[src/rtl/pc_unit.sv]
// Program counter with a circular return-address stack (RAS).
// Sequencing, jumps, calls and returns take effect one edge after capture.
module pc_unit #(
    parameter int WIDTH     = 13,
    parameter int STEP      = 1,
    parameter int RESET_VEC = 0,
    parameter int RAS_DEPTH = 4   // legal range 2..16
) (
    input  logic             clk,
    input  logic             rst,
    input  logic             pcWrite,
    input  logic [1:0]       op,
    input  logic [WIDTH-1:0] target,
    output logic [WIDTH-1:0] pc,
    output logic             ras_empty,
    output logic             ras_full,
    output logic             ras_err
);

    localparam int PTR_W = $clog2(RAS_DEPTH);
    localparam int CNT_W = $clog2(RAS_DEPTH + 1);
    localparam logic [PTR_W-1:0] PTR_MAX = PTR_W'(RAS_DEPTH - 1);
    localparam logic [CNT_W-1:0] CNT_MAX = CNT_W'(RAS_DEPTH);

    typedef enum logic [1:0] {
        OP_SEQ  = 2'b00,
        OP_JUMP = 2'b01,
        OP_CALL = 2'b10,
        OP_RET  = 2'b11
    } op_e;

    logic [WIDTH-1:0] pc_q, pc_d;
    logic [PTR_W-1:0] top_q, top_d;
    logic [CNT_W-1:0] cnt_q, cnt_d;
    logic             err_q, err_d;
    logic [WIDTH-1:0] stack_q [RAS_DEPTH];

    logic [WIDTH-1:0] seq_pc;
    logic [PTR_W-1:0] top_inc;
    logic [PTR_W-1:0] top_dec;
    logic             push_en;

    // top_q names the newest entry; the pointer wraps explicitly so any depth works.
    always_comb begin
        seq_pc  = pc_q + WIDTH'(STEP);
        top_inc = (top_q == PTR_MAX) ? '0 : top_q + PTR_W'(1);
        top_dec = (top_q == '0) ? PTR_MAX : top_q - PTR_W'(1);
    end

    always_comb begin
        pc_d    = pc_q;
        top_d   = top_q;
        cnt_d   = cnt_q;
        err_d   = err_q;
        push_en = 1'b0;
        if (pcWrite) begin
            case (op_e'(op))
                OP_SEQ: begin
                    pc_d = seq_pc;
                end
                OP_JUMP: begin
                    pc_d = target;
                end
                OP_CALL: begin
                    // A full stack overwrites its oldest slot, which is the one after top.
                    pc_d    = target;
                    push_en = 1'b1;
                    top_d   = top_inc;
                    if (cnt_q == CNT_MAX) begin
                        err_d = 1'b1;
                    end else begin
                        cnt_d = cnt_q + CNT_W'(1);
                    end
                end
                OP_RET: begin
                    if (cnt_q == '0) begin
                        pc_d  = seq_pc;
                        err_d = 1'b1;
                    end else begin
                        pc_d  = stack_q[top_q];
                        top_d = top_dec;
                        cnt_d = cnt_q - CNT_W'(1);
                    end
                end
                default: begin
                    pc_d = pc_q;
                end
            endcase
        end
    end

    always_ff @(posedge clk or negedge rst) begin
        if (!rst) begin
            pc_q  <= WIDTH'(RESET_VEC);
            top_q <= '0;
            cnt_q <= '0;
            err_q <= 1'b0;
        end else begin
            pc_q  <= pc_d;
            top_q <= top_d;
            cnt_q <= cnt_d;
            err_q <= err_d;
        end
    end

    // Entry storage is not reset: nothing reads it while the count is zero.
    always_ff @(posedge clk) begin
        if (push_en && rst) begin
            stack_q[top_inc] <= seq_pc;
        end
    end

    assign pc        = pc_q;
    assign ras_empty = (cnt_q == '0);
    assign ras_full  = (cnt_q == CNT_MAX);
    assign ras_err   = err_q;

endmodule

[config.mk]
export PLATFORM = asap7
export DESIGN_NAME = pc_unit
export DESIGN_NICKNAME = d
export VERILOG_FILES = /design/src/rtl/pc_unit.sv
export SDC_FILE = /design/constraint.sdc
export NUM_CORES = 1
export LEC_CHECK = 0
export ABC_AREA = 1
export BUFFER_PORTS_ARGS = -buffer_cell BUFx2_ASAP7_75t_R
export CAP_MARGIN = 20
export CORE_MARGIN = 1.2
export CORE_UTILIZATION = 50
export CORNER = TC
export CTS_CLUSTER_SIZE = 16
export DETAILED_ROUTE_END_ITERATION = 7
export PLACE_DENSITY = 0.73
export SYNTH_ARGS = -nofsm -noshare
export SYNTH_HDL_FRONTEND = slang
export SYNTH_SLANG_ARGS = --single-unit
export TNS_END_PERCENT = 20
[constraint.sdc]
# times in ps, capacitances in fF
create_clock -name clk -period 210 [get_ports clk]
set_input_delay 21 -clock clk [delete_from_list [all_inputs] [get_ports clk]]
set_output_delay 21 -clock clk [all_outputs]
set_load 3 [all_outputs]
# Word-level counts from Yosys, hierarchy flattened

Memory sizes are Yosys's and may differ from the RTL's.
Index checks and enable logic that the tools add are counted.

Add/sub/neg operators: 5
Eq/ne operators: 9
Muxes and demuxes: 16
Reduce and logical (&&, ||, !) cells: 9

Operators by type and width:

| operator                                                            | number |
|---|---|
| 13-bit one-hot mux with 3 select lines                              | 1 |
| 13-bit by 1-bit adder with 13-bit output (second input constant)    | 1 |
| 13-bit two-way mux                                                  | 1 |
| 2-bit != test (second input constant)                               | 4 |
| 4-bit AND reduction                                                 | 2 |
| 2-bit == test (second input constant)                               | 3 |
| 1-bit two-way mux                                                   | 6 |
| 2-bit two-way mux                                                   | 3 |
| 3-bit two-way mux                                                   | 2 |
| 3-bit one-hot mux with 2 select lines                               | 1 |
| 2-bit logical NOT                                                   | 2 |
| 2-bit one-hot mux with 2 select lines                               | 1 |
| 3-bit by 1-bit adder with 3-bit output (second input constant)      | 1 |
| 3-bit == test (second input constant)                               | 1 |
| 3-bit logical NOT                                                   | 1 |
| 3-bit AND reduction                                                 | 1 |
| 3-bit by 1-bit subtractor with 3-bit output (second input constant) | 1 |
| 2-bit by 1-bit adder with 2-bit output (second input constant)      | 1 |
| 2-bit by 1-bit == test with 1-bit output (second input constant)    | 1 |
| 1-bit one-hot mux with 2 select lines                               | 1 |
| 2-bit nonzero test                                                  | 1 |
| 2-bit OR reduction                                                  | 1 |
| 2-bit by 1-bit subtractor with 2-bit output (second input constant) | 1 |
| 1-bit logical AND                                                   | 1 |

Flip-flop bits (word level): 19
Bits in writable memories: 52
Bits of input ports: 18
Output and inout bits: 16
Logic and storage cells: 44
Memories: 1

Memory list:

| name    | words | bits a word | read ports | clocked after Yosys merged registers in | write ports | line | RTL |
|---|---|---|---|---|---|---|---|
| stack_q | 4     | 13          | 1          | 0                                       | 1           | 36   | `logic [WIDTH-1:0] stack_q [RAS_DEPTH];` |

# Logic depth before layout (Yosys ltp)

Gate-level depths: netlist of run 1.

Depth after elaboration: 6
Gate-level depth with buffers: 8
Gate-level depth less buffers: 7

# Least setup slack after synthesis of run 1

OpenSTA, ideal clock, no wires.

Kind: register -> register
Start: reg cnt_q[0]
End: reg cnt_q[0]
Library setup time: 18.9 ps
Arrival time: 246.7 ps
Required time: 191.1 ps
Path slack: -55.7 ps
Cell stages (with the launch flop): 6
Path buffers: 0
Period minus slack after synthesis: 265.7 ps
Cells stage by stage: DFFASRHQNx1 > NAND2x1 > NOR2x1 > AO21x2 > AO21x2 > XOR2x2

Cells in the longest elaborated chain, start to end: 3
Elaborated cells between the ends (all ways): 10
Those cells by class: add/sub (2); eq/ne (3); mux (3); reduce/logical (2)

RTL lines:

| element                              | line | RTL |
|---|---|---|
| start: declaration                   | 34   | `logic [CNT_W-1:0] cnt_q, cnt_d;` |
| start signal: assignment             | 101  | `cnt_q <= cnt_d;` |
| 3-bit logical NOT                    | --   |  |
| net ras_empty                        | 15   | `output logic ras_empty,` |
| 2-bit != test (no source line)       | --   |  |
| 4-bit AND reduction (no source line) | --   |  |

The timed path passes the listed nets, and every way through them passes these cells. The select of a mux whose other input is x is not followed.
A chain may end at the register's enable or synchronous reset.

# Worst setup path after layout of run 1

Start: reg cnt_q[1]
End: out ras_empty

Cells in the longest elaborated chain, start to end: 1

RTL lines:

| element           | line | RTL |
|---|---|---|
| 3-bit logical NOT | 114  | `assign ras_empty = (cnt_q == '0);` |
| end: declaration  | 15   |  |

No other way between the ends.

==> metrics.cfg, run 1 <==
[clocking]
cts_tree=done
clock_latency_ps=64
numCtsBuffers=9
clk_pin_slew_ps=24
cts-root-buf=BUFx4
cts_num_sinks=71
htreeDepth=3
clockBufferDepth=2

[sta]
skew_ps=4.87
rsz0062_at_grt=true
max_freq_ghz=4.05
worst_slew_pin_slew_ps=67.1
setup_viol=79
hold_viol=0
maxSlewHeadroom_pct=79.0
slew_violations=0
min_period_ps=247
holdWs_ps=2.85
fin_crit_sh_pct=118
setup_slack_ps=-36.9

[logic_synthesis]
syn_inst=459
syn-cell-area_um2=58.6
ys_ff_latch=71
synth-seq-area-share_pct=38.1
yosysWarnings=1
yosysUniqueCellTypes=27
avgSynthCellArea_um2=0.128

[final_layout]
drive_gt1_share_pct=39.3
final_area_um2=78.6
multi_input_area_um2=32.4
synthToLayoutAreaGrowth_pct=34.0
fillCellCount=536
seq_area_um2=22.4
n_antenna_cell=0
nNetsFinal=626

[setup_path]
critical_path.most_common_cell=BUFx3
crit_chain=NAND2x1, BUFx3, NOR2x2, BUFx3, BUFx6f
slowest_stage=DFFASRHQNx1
critPathTopFamily=flip-flops
worst_ep_arrival_time_ps=226
crit_path_max_fanout=3
cpPeakStageDelay_ps=66
cp-end-kind=output pin
start_kind=flop
critical_path_class=reg2out
crit_buf_inv=3
required_ps=189

[pwr]
sw_frac_of_total_pct=38.8
p_leak_nw=66.4
seqPwrFrac_pct=32.1
power_per_cell_area_nw_per_um2=33300
power_frac_clock_pct=12.8
ir_worst_vdd_mv=14.7
p_total_mw=2.61
power.switching_mw=1.01
comb_power_share_pct=55.0
power.internal_mw=1.60

[floorplan]
fp.dieH_um=13.2
initial_utilization_pct=51.8
die_x_um=13.2
dieArea_um2=175
rows=39
core-area_um2=113
num_io_pins=34

[run_status]
outcome=finished, violations left
violations=negative setup slack

[detailed_routing]
routed_wl_mm=1.25
vias=4366
dr.pass1.iters=4
drtIter0Drc=83
wl_per_cell_um=1.81
ant_nets=0
vias_per_cell=6.32
drc=0

[global_routing]
first_global_vias=4051
grt_use_total_pct=8.50
grt_pass1_wl_mm=1.94
grt_max_degree=20
grt_overflow=0

[placed_design]
gp_congestion=0.557
dpl.hpwl_um=894
port_buffers=33
placed_cell_area_um2=69.3

[run]
drv_cap=0

[min_path]
holdCritPathClass=in2async

[placed cells by master (no fill, tap or decap), types with 21 or more instances in the layout]
cell / instances
AOI22x1: 22
NOR2x2: 21
BUFx3: 56
NOR2x1: 70
BUFx6f: 42
DFFHQNx1: 52
AO21x1: 48
INVx1: 55
AOI21x1: 49
BUFx2: 39
[power groups by stage]
stage / Sequential, mW / Clock (mW) / Combinational (mW)
3_3_place_gp: 0.852 / 0 / 1.20
3_5_place_dp: 0.854 / 0 / 1.21
5_1_grt: 0.850 / 0.348 / 1.50
2_1_floorplan: 0.846 / 0 / 0.939
6_report: 0.839 / 0.336 / 1.44
4_1_cts: 0.839 / 0.335 / 1.34
[flip-flops by register name (all words and copies together) (netlist names)]
name	cells
pc	13
top_q	2
ras_err	1
stack_q	52
cnt_q	3
[layout make-up]
class	instances	area share (%)
tap	78	2.89
tie	19	1.06
inverter	78	5.06
timing repair buffer	140	18.4
multi-input combinational	288	41.2
timing repair inverter	1	0.148
clock inverter	3	0.278
sequential	71	28.5
clock buffer	13	2.47
[worst register-to-register path: stages, from the launching register on]
cell and delay [ps]:
DFFASRHQNx1 66, NAND2x1 22, BUFx3 24, NOR2x2 12, AO21x2 31, AO21x2 32
XOR2x2 34
[logic make-up (layout without fill, tap and decap cells)]
family,count (synthesis),in the layout,synth area share [%]
other,1,19,0.0746
DFF,71,71,38.1
buffers and inverters,99,235,9.70
AOI/OAI and AO/OA,141,141,26.9
and+or+nand+nor,134,134,21.7
xor gates and xnor gates,13,13,3.56
[per-stage QoR]
| stage | cells | worst slack [ps] | setup TNS (ps) | util, % |
|---|---|---|---|---|
| global placement | 632 | -22.0 | -925 | 61.3 |
| detailed placement | 632 | -24.4 | -1135 | 61.3 |
| CTS | 679 | -39.0 | -986 | 67.4 |
| floorplan | 477 | -52.9 | -1326 | - |
| global route | 691 | -45.8 | -1732 | 69.5 |
| finish | 691 | -36.9 | -1188 | 69.5 |
[Yosys cell counts (all sizes together)]
library cell  instances  area share, %
AOI22                22            5.5
NAND3                 6            1.6
OR3                   3           0.47
NAND2                26            4.2
BUF                  21            3.7
DFFHQN               52             26
AND2                  6           0.90
NOR2                 91             14
TIEHI                 1          0.075
XOR2                 13            3.6
AO21                 51            7.7
DFFASRHQN            19             12
AOI211                1           0.30
AOI21                49            9.7
INV                  78            6.0
OAI21                16            3.2
OR2                   1           0.15
AND3                  1           0.15
OA22                  2           0.50
[path summary, 6_finish.rpt]
| path | depth (start not counted) | to | from | slack [ps] |
|---|---|---|---|---|
| worst max-delay path | 5 | ras_empty | cnt_q[1] | -37 |
| worst min-delay path | 4 | pc[12] | rst | 3 |
| worst max register to register | 6 | cnt_q[0] | cnt_q[1] | -25 |
| worst min register to register | 2 | stack_q[0][10] | stack_q[0][10] | 66 |
| max in group asynchronous | 4 | top_q[1] | rst | 179 |
| min in group clk | 5 | pc[6] | target[6] | 9 |
[routing by layer]
layer  part of all wire, %  routed length (um)  track usage, %
M7                       0                   0               0
M6                       0                   0               0
M5                     3.4                  43            2.20
M4                     8.3                 104            2.32
M3                      50                 624            17.3
M2                      38                 478            19.5
[timing repair]
item	in CTS	in global routing
hold endpoints to repair	32	0
hold buffers	18	0
endpoints found under the setup margin	83	86
gates cloned	1	4
setup buffers	12	8
gates resized for setup	71	33
pin swaps	28	18
(Power assumes the default switching activity.)
==> run 2: changes to the inputs <==
--- a/config.mk
+++ b/config.mk
@@ -6,7 +6,7 @@
 export NUM_CORES = 1
 export LEC_CHECK = 0
 export ABC_AREA = 1
-export BUFFER_PORTS_ARGS = -buffer_cell BUFx2_ASAP7_75t_R
+export BUFFER_PORTS_ARGS = -buffer_cell BUFx4_ASAP7_75t_R
 export CAP_MARGIN = 20
 export CORE_MARGIN = 1.2
 export CORE_UTILIZATION = 50
==> run 2 against run 1 <==
  * The run still ends with negative setup slack unresolved
  * Highest routed layer unchanged
  * Non-clock buffer count decreased by 5
  * Clock-buffer cell count fell by 1
  * Cell count decreased by 0.72%
  * Largest cell class unchanged
  * Critical path type is now reg2reg
==> metrics.cfg, run 2 (same netlist as run 1, synthesis figures left out) <==
[run_status]
outcome=finished, violations left
violations=negative setup slack

[placed_design]
placed_cell_area_um2=69.9  ; +0.84%
dpl.hpwl_um=880  ; -1.6%
port_buffers=33  ; unchanged
gp_congestion=0.548  ; -1.5%

[sta]
hold_viol=0  ; unchanged
min_period_ps=252  ; +4.70 ps
max_freq_ghz=3.97  ; -1.9%
setup_viol=76  ; -3.8%
fin_crit_sh_pct=120  ; +2.2 points
setup_slack_ps=-41.6  ; -4.70 ps
worst_slew_pin_slew_ps=67.1  ; +0.00749 ps
maxSlewHeadroom_pct=79.0  ; about the same
rsz0062_at_grt=true
skew_ps=4.49  ; -0.374 ps
slew_violations=0  ; unchanged

[setup_path]
crit_buf_inv=2  ; -1
critPathTopFamily=flip-flops
cp-end-kind=flop
slowest_stage=DFFASRHQNx1
start_kind=flop
cpPeakStageDelay_ps=66  ; about the same
crit_path_max_fanout=3  ; unchanged
worst_ep_arrival_time_ps=302  ; +76 ps
required_ps=260  ; +71 ps
crit_chain=NAND2x1, BUFx3, NOR2x2, BUFx3, AO21x2, AO21x2, XOR2x2
critical_path_class=reg2reg

[pwr]
ir_worst_vdd_mv=14.3  ; -3.0%
p_total_mw=2.62  ; +0.13%
comb_power_share_pct=54.2  ; -0.8 points
p_leak_nw=67.5  ; +1.8%
power.switching_mw=1.02  ; about the same
power_frac_clock_pct=13.7  ; +0.9 points
power.internal_mw=1.60  ; +0.16%
power_per_cell_area_nw_per_um2=33000  ; -0.79%
sw_frac_of_total_pct=38.8  ; about the same
seqPwrFrac_pct=32.1  ; about the same

[final_layout]
synthToLayoutAreaGrowth_pct=35.3
final_area_um2=79.3  ; +0.93%
nNetsFinal=621  ; -0.80%
regMostFlops=stack_q
drive_gt1_share_pct=39.5  ; +0.16 points
final_util_pct=70.1  ; +0.64 points
layout_common_cells=NOR2x1 (66), BUFx3 (61), INVx1 (59)
n_antenna_cell=0  ; unchanged
largest_reg_flops=52  ; unchanged
layout_commonest_cell=NOR2x1

[detailed_routing]
vias_per_cell=6.23  ; -1.3%
wl_m4_um=93  ; -11%
routed_wl_mm=1.23  ; -1.4%
ant_nets=0  ; unchanged
drc=0  ; unchanged
drtIter0Drc=98  ; +18%
vias=4277  ; -2.0%
wl_m2_um=469  ; -1.9%
wl_m3_um=639  ; +2.4%
top_layer=M5
wl_per_cell_um=1.80  ; -0.64%
dr.pass1.iters=4  ; unchanged

[clocking]
clockBufferDepth=2  ; unchanged
clk_pin_slew_ps=25  ; about the same
htreeDepth=3  ; unchanged
clock_latency_ps=65  ; about the same
numCtsBuffers=9  ; unchanged
cts_num_sinks=71  ; unchanged
cts-root-buf=BUFx4
cts_tree=done

[global_routing]
grt_pass1_wl_mm=1.96  ; +0.72%
grt_overflow=0  ; unchanged
grt_use_total_pct=8.71  ; +0.21 points
grt_max_degree=20  ; unchanged
first_global_vias=3995  ; -1.4%

[floorplan]
fp.dieH_um=13.2  ; unchanged
rows=39  ; unchanged
dieArea_um2=175  ; unchanged
initial_utilization_pct=51.8  ; unchanged
die_x_um=13.2  ; unchanged
core-area_um2=113  ; unchanged
num_io_pins=34  ; unchanged

[run]
drv_cap=0  ; unchanged

[min_path]
holdCritPathClass=in2reg

==> run 2: area by class of cell <==
| type | instances | area [um2] |
|---|---|---|
| tie cells | 19 | 0.831 |
| repair buffers | 135 | 14.6 |
| multi-input cells | 288 | 32.9 |
| fillers | 529 | 33.8 |
| repair inverters | 1 | 0.102 |
| clock inverters | 4 | 0.350 |
| clock buffers | 12 | 2.00 |
| flip-flops and latches | 71 | 22.4 |
| inverters | 78 | 3.91 |
| well taps | 78 | 2.27 |
==> run 2: path summary, 6_finish.rpt <==
path                       slack [ps]            from              to  cells past startpoint
min in group asynchronous           5             rst           pc[8]                      4
max                               -42        cnt_q[1]        cnt_q[0]                      7
max reg2reg                       -42        cnt_q[1]        cnt_q[0]                      7
max in group asynchronous         175             rst           pc[2]                      4
min                                 2       target[3]           pc[3]                      4
min reg2reg                        67  stack_q[3][10]  stack_q[3][10]                      2
==> run 2: power by group through the flow <==
| stage | clock [mW] | sequential (mW) | combinational [mW] |
|---|---|---|---|
| 3_5_place_dp | 0 | 0.855 | 1.22 |
| 2_1_floorplan | 0 | 0.846 | 0.939 |
| 5_1_grt | 0.374 | 0.851 | 1.49 |
| 4_1_cts | 0.360 | 0.841 | 1.36 |
| 6_report | 0.358 | 0.840 | 1.42 |
| 3_3_place_gp | 0 | 0.851 | 1.21 |
==> run 2: what timing repair did <==
item | CTS | global route
setup buffers | 15 | 5
resized for setup | 74 | 30
hold buffers | 9 | 4
endpoints found under the hold margin | 26 | 4
pin swaps | 13 | 22
cloned | 4 | 2
setup endpoints to repair | 84 | 86
==> run 2: per-layer routing <==
layer	track usage [%]	vias to the layer above
M2	19.8	2322
M1	-	1722
M4	2.05	35
M5	2.71	0
M6	0	0
M7	0	-
M3	17.8	198
==> run 2: through the flow <==
stage	hold slack, ps	TNS, ps	instances	worst slack [ps]
after floorplan	-0.163	-1326	477	-52.9
after global routing	-1.03	-1806	686	-46.5
after detailed placement	49.8	-1154	631	-27.9
after CTS	0.213	-1141	675	-40.9
after global placement	50.2	-991	631	-25.3
final	2.30	-1224	686	-41.6
==> run 2: worst min-delay path, cell delays in order <==
cell and delay (ps):
BUFx2 15, BUFx4 25, AOI21x1 12, AOI21x1 11
==> run 3: changes to the inputs <==
--- a/config.mk
+++ b/config.mk
@@ -9,11 +9,11 @@
 export BUFFER_PORTS_ARGS = -buffer_cell BUFx4_ASAP7_75t_R
 export CAP_MARGIN = 20
 export CORE_MARGIN = 1.2
-export CORE_UTILIZATION = 50
+export CORE_UTILIZATION = 40
 export CORNER = TC
 export CTS_CLUSTER_SIZE = 16
 export DETAILED_ROUTE_END_ITERATION = 7
-export PLACE_DENSITY = 0.73
+export RECOVER_POWER = 50
 export SYNTH_ARGS = -nofsm -noshare
 export SYNTH_HDL_FRONTEND = slang
 export SYNTH_SLANG_ARGS = --single-unit
==> run 3 against run 2 <==
  * First-iteration DRC count fell by 39%
  * The flow still finishes with violations (negative setup slack)
  * Design area fell by 1.5%
  * Cell count did not move
  * Critical endpoint unchanged
  * Clock-buffer cell count rose by 3
  * Die area rose by 20%
  * Worst setup slack improved by 2.0 ps
  * Largest cell class unchanged
  * Hold slack improved by 1.4 ps
  * Global-route usage fell by 1.3 points
  * Sequential share of layout area rose by 0.43 points
==> metrics.cfg, run 3 (same netlist as run 1, synthesis figures left out) <==
[setup_path]
cp-end-kind=flop
crit_buf_inv=2  ; unchanged
worst_ep_arrival_time_ps=299  ; -3 ps
cpPeakStageDelay_ps=65  ; about the same
slowest_stage=DFFASRHQNx1
start_kind=flop
crit_chain=NAND2x1, BUFx3, NOR2x2, BUFx3, AO21x2, AO21x2, XOR2x2
critical_path_class=reg2reg
crit_path_max_fanout=3  ; unchanged
critPathTopFamily=flip-flops
required_ps=260  ; about the same

[clocking]
htreeDepth=3  ; unchanged
clock_latency_ps=63  ; -2 ps
numCtsBuffers=9  ; unchanged
clk_pin_slew_ps=23  ; -2 ps
cts_num_sinks=71  ; unchanged
cts_tree=done
clockBufferDepth=2  ; unchanged
cts-root-buf=BUFx4

[global_routing]
grt_use_total_pct=7.42  ; -1.3 points
grt_pass1_wl_mm=1.97  ; +0.87%
first_global_vias=4103  ; +2.7%
grt_overflow=0  ; unchanged
grt_max_degree=20  ; unchanged

[sta]
hold_viol=0  ; unchanged
skew_ps=3.58  ; -0.906 ps
min_period_ps=250  ; -2.01 ps
setup_viol=79  ; +3.9%
slew_violations=0  ; unchanged
maxSlewHeadroom_pct=73.4  ; -5.6 points
rsz0062_at_grt=true
max_freq_ghz=4.01  ; +0.81%
setup_slack_ps=-39.6  ; +2.01 ps
worst_slew_pin_slew_ps=85.0  ; +18.0 ps
fin_crit_sh_pct=119  ; -0.96 points

[detailed_routing]
drc=0  ; unchanged
wl_per_cell_um=1.74  ; -3.1%
drtIter0Drc=60  ; -39%
vias_per_cell=6.00  ; -3.8%
wl_m4_um=76  ; -18%
vias=4116  ; -3.8%
ant_nets=0  ; unchanged
wl_m3_um=607  ; -5.0%
routed_wl_mm=1.20  ; -3.1%
dr.pass1.iters=3  ; -1
wl_m2_um=478  ; +1.9%

[min_path]
holdCritPathClass=in2reg

[final_layout]
layout_commonest_cell=NOR2x1
n_antenna_cell=0  ; unchanged
layout_common_cells=NOR2x1 (71), BUFx3 (59), INVx1 (58)
largest_reg_flops=52  ; unchanged
drive_gt1_share_pct=37.5  ; -2.0 points
finalNonFillerCells=686  ; unchanged
synthToLayoutAreaGrowth_pct=33.3
final_util_pct=54.6  ; -15 points
nNetsFinal=612  ; -1.4%
regMostFlops=stack_q

[placed_design]
gp_congestion=0.544  ; -0.78%
placedCellCount=647  ; +2.5%
dpl.hpwl_um=950  ; +8.0%
port_buffers=33  ; unchanged

[floorplan]
initial_utilization_pct=41.0  ; -11 points
dieArea_um2=210  ; +20%
core-area_um2=143  ; +26%
die_x_um=14.5  ; +9.7%
fp.dieH_um=14.5  ; +9.7%
num_io_pins=34  ; unchanged
rows=44  ; +13%

[pwr]
ir_worst_vdd_mv=8.29  ; -42%
p_total_mw=2.57  ; -1.8%
p_leak_nw=65.3  ; -3.3%
power_per_cell_area_nw_per_um2=32900  ; -0.31%

[run_status]
violations=negative setup slack
outcome=finished, violations left

[run]
drv_cap=0  ; unchanged

## run 3: cell count changes in the layout (fill, tap and decap cells not counted), sizes merged
cell  change
BUF       -5
INV       -5
## run 3: worst paths after layout
kind / from / to / slack (ps) / depth (start not counted)
max in group asynchronous: rst / top_q[0] / 167 / 4
worst min-delay path: target[12] / pc[12] / 4 / 4
worst max-delay path: cnt_q[1] / cnt_q[0] / -40 / 7
min in group asynchronous: rst / cnt_q[2] / 18 / 4
worst min register to register: stack_q[2][10] / stack_q[2][10] / 66 / 2
worst max register to register: cnt_q[1] / cnt_q[0] / -40 / 7
## run 3: where the power goes
| part | switching [mW] | internal, mW |
|---|---|---|
| clock | 0.141 | 0.209 |
| combinational | 0.723 | 0.656 |
| sequential | 0.119 | 0.721 |
| total | 0.983 | 1.59 |
## run 3: metal layers
layer | up-vias | global-route usage, % | part of all wire, %
M1 | 1702 | - | -
M2 | 2224 | 16.4 | 40
M3 | 153 | 15.2 | 51
M4 | 37 | 1.82 | 6.4
M5 | 0 | 2.55 | 2.8
M6 | 0 | 0 | 0
M7 | - | 0 | 0
## run 3: area by class of cell
class,instances,area [um2]
Fill cell,753,64.9
Inverter,78,3.91
Tap cell,88,2.57
Multi-Input combinational cell,288,32.6
Clock buffer,15,2.26
Sequential cell,71,22.4
Timing Repair Buffer,127,13.6
Tie cell,19,0.831
## run 3: worst reg2reg max path, stage by stage (launching register included)
cell and delay [ps]:
DFFASRHQNx1 65, NAND2x1 22, BUFx3 24, NOR2x2 11
BUFx3 21, AO21x2 27, AO21x2 32, XOR2x2 34
## run 3: repair_timing
action	CTS	global route
setup endpoints to repair	82	86
cloned	1	1
endpoints found under the hold margin	22	2
hold buffers	6	2
pin swaps	18	17
resized for setup	71	20
setup buffers	12	2
## run 3: metrics by stage
stage | cell area, um2 | TNS [ps] | setup WS (ps) | hold slack [ps]
after floorplan | 60.0 | -1326 | -52.9 | -0.163
after CTS | 76.6 | -1026 | -46.9 | 0.0162
final | 78.1 | -1213 | -39.6 | 3.66
after detailed placement | 70.9 | -1289 | -29.4 | 51.0
after global placement | 70.9 | -1158 | -27.0 | 50.7
after global routing | 78.1 | -1869 | -47.0 | 0.135
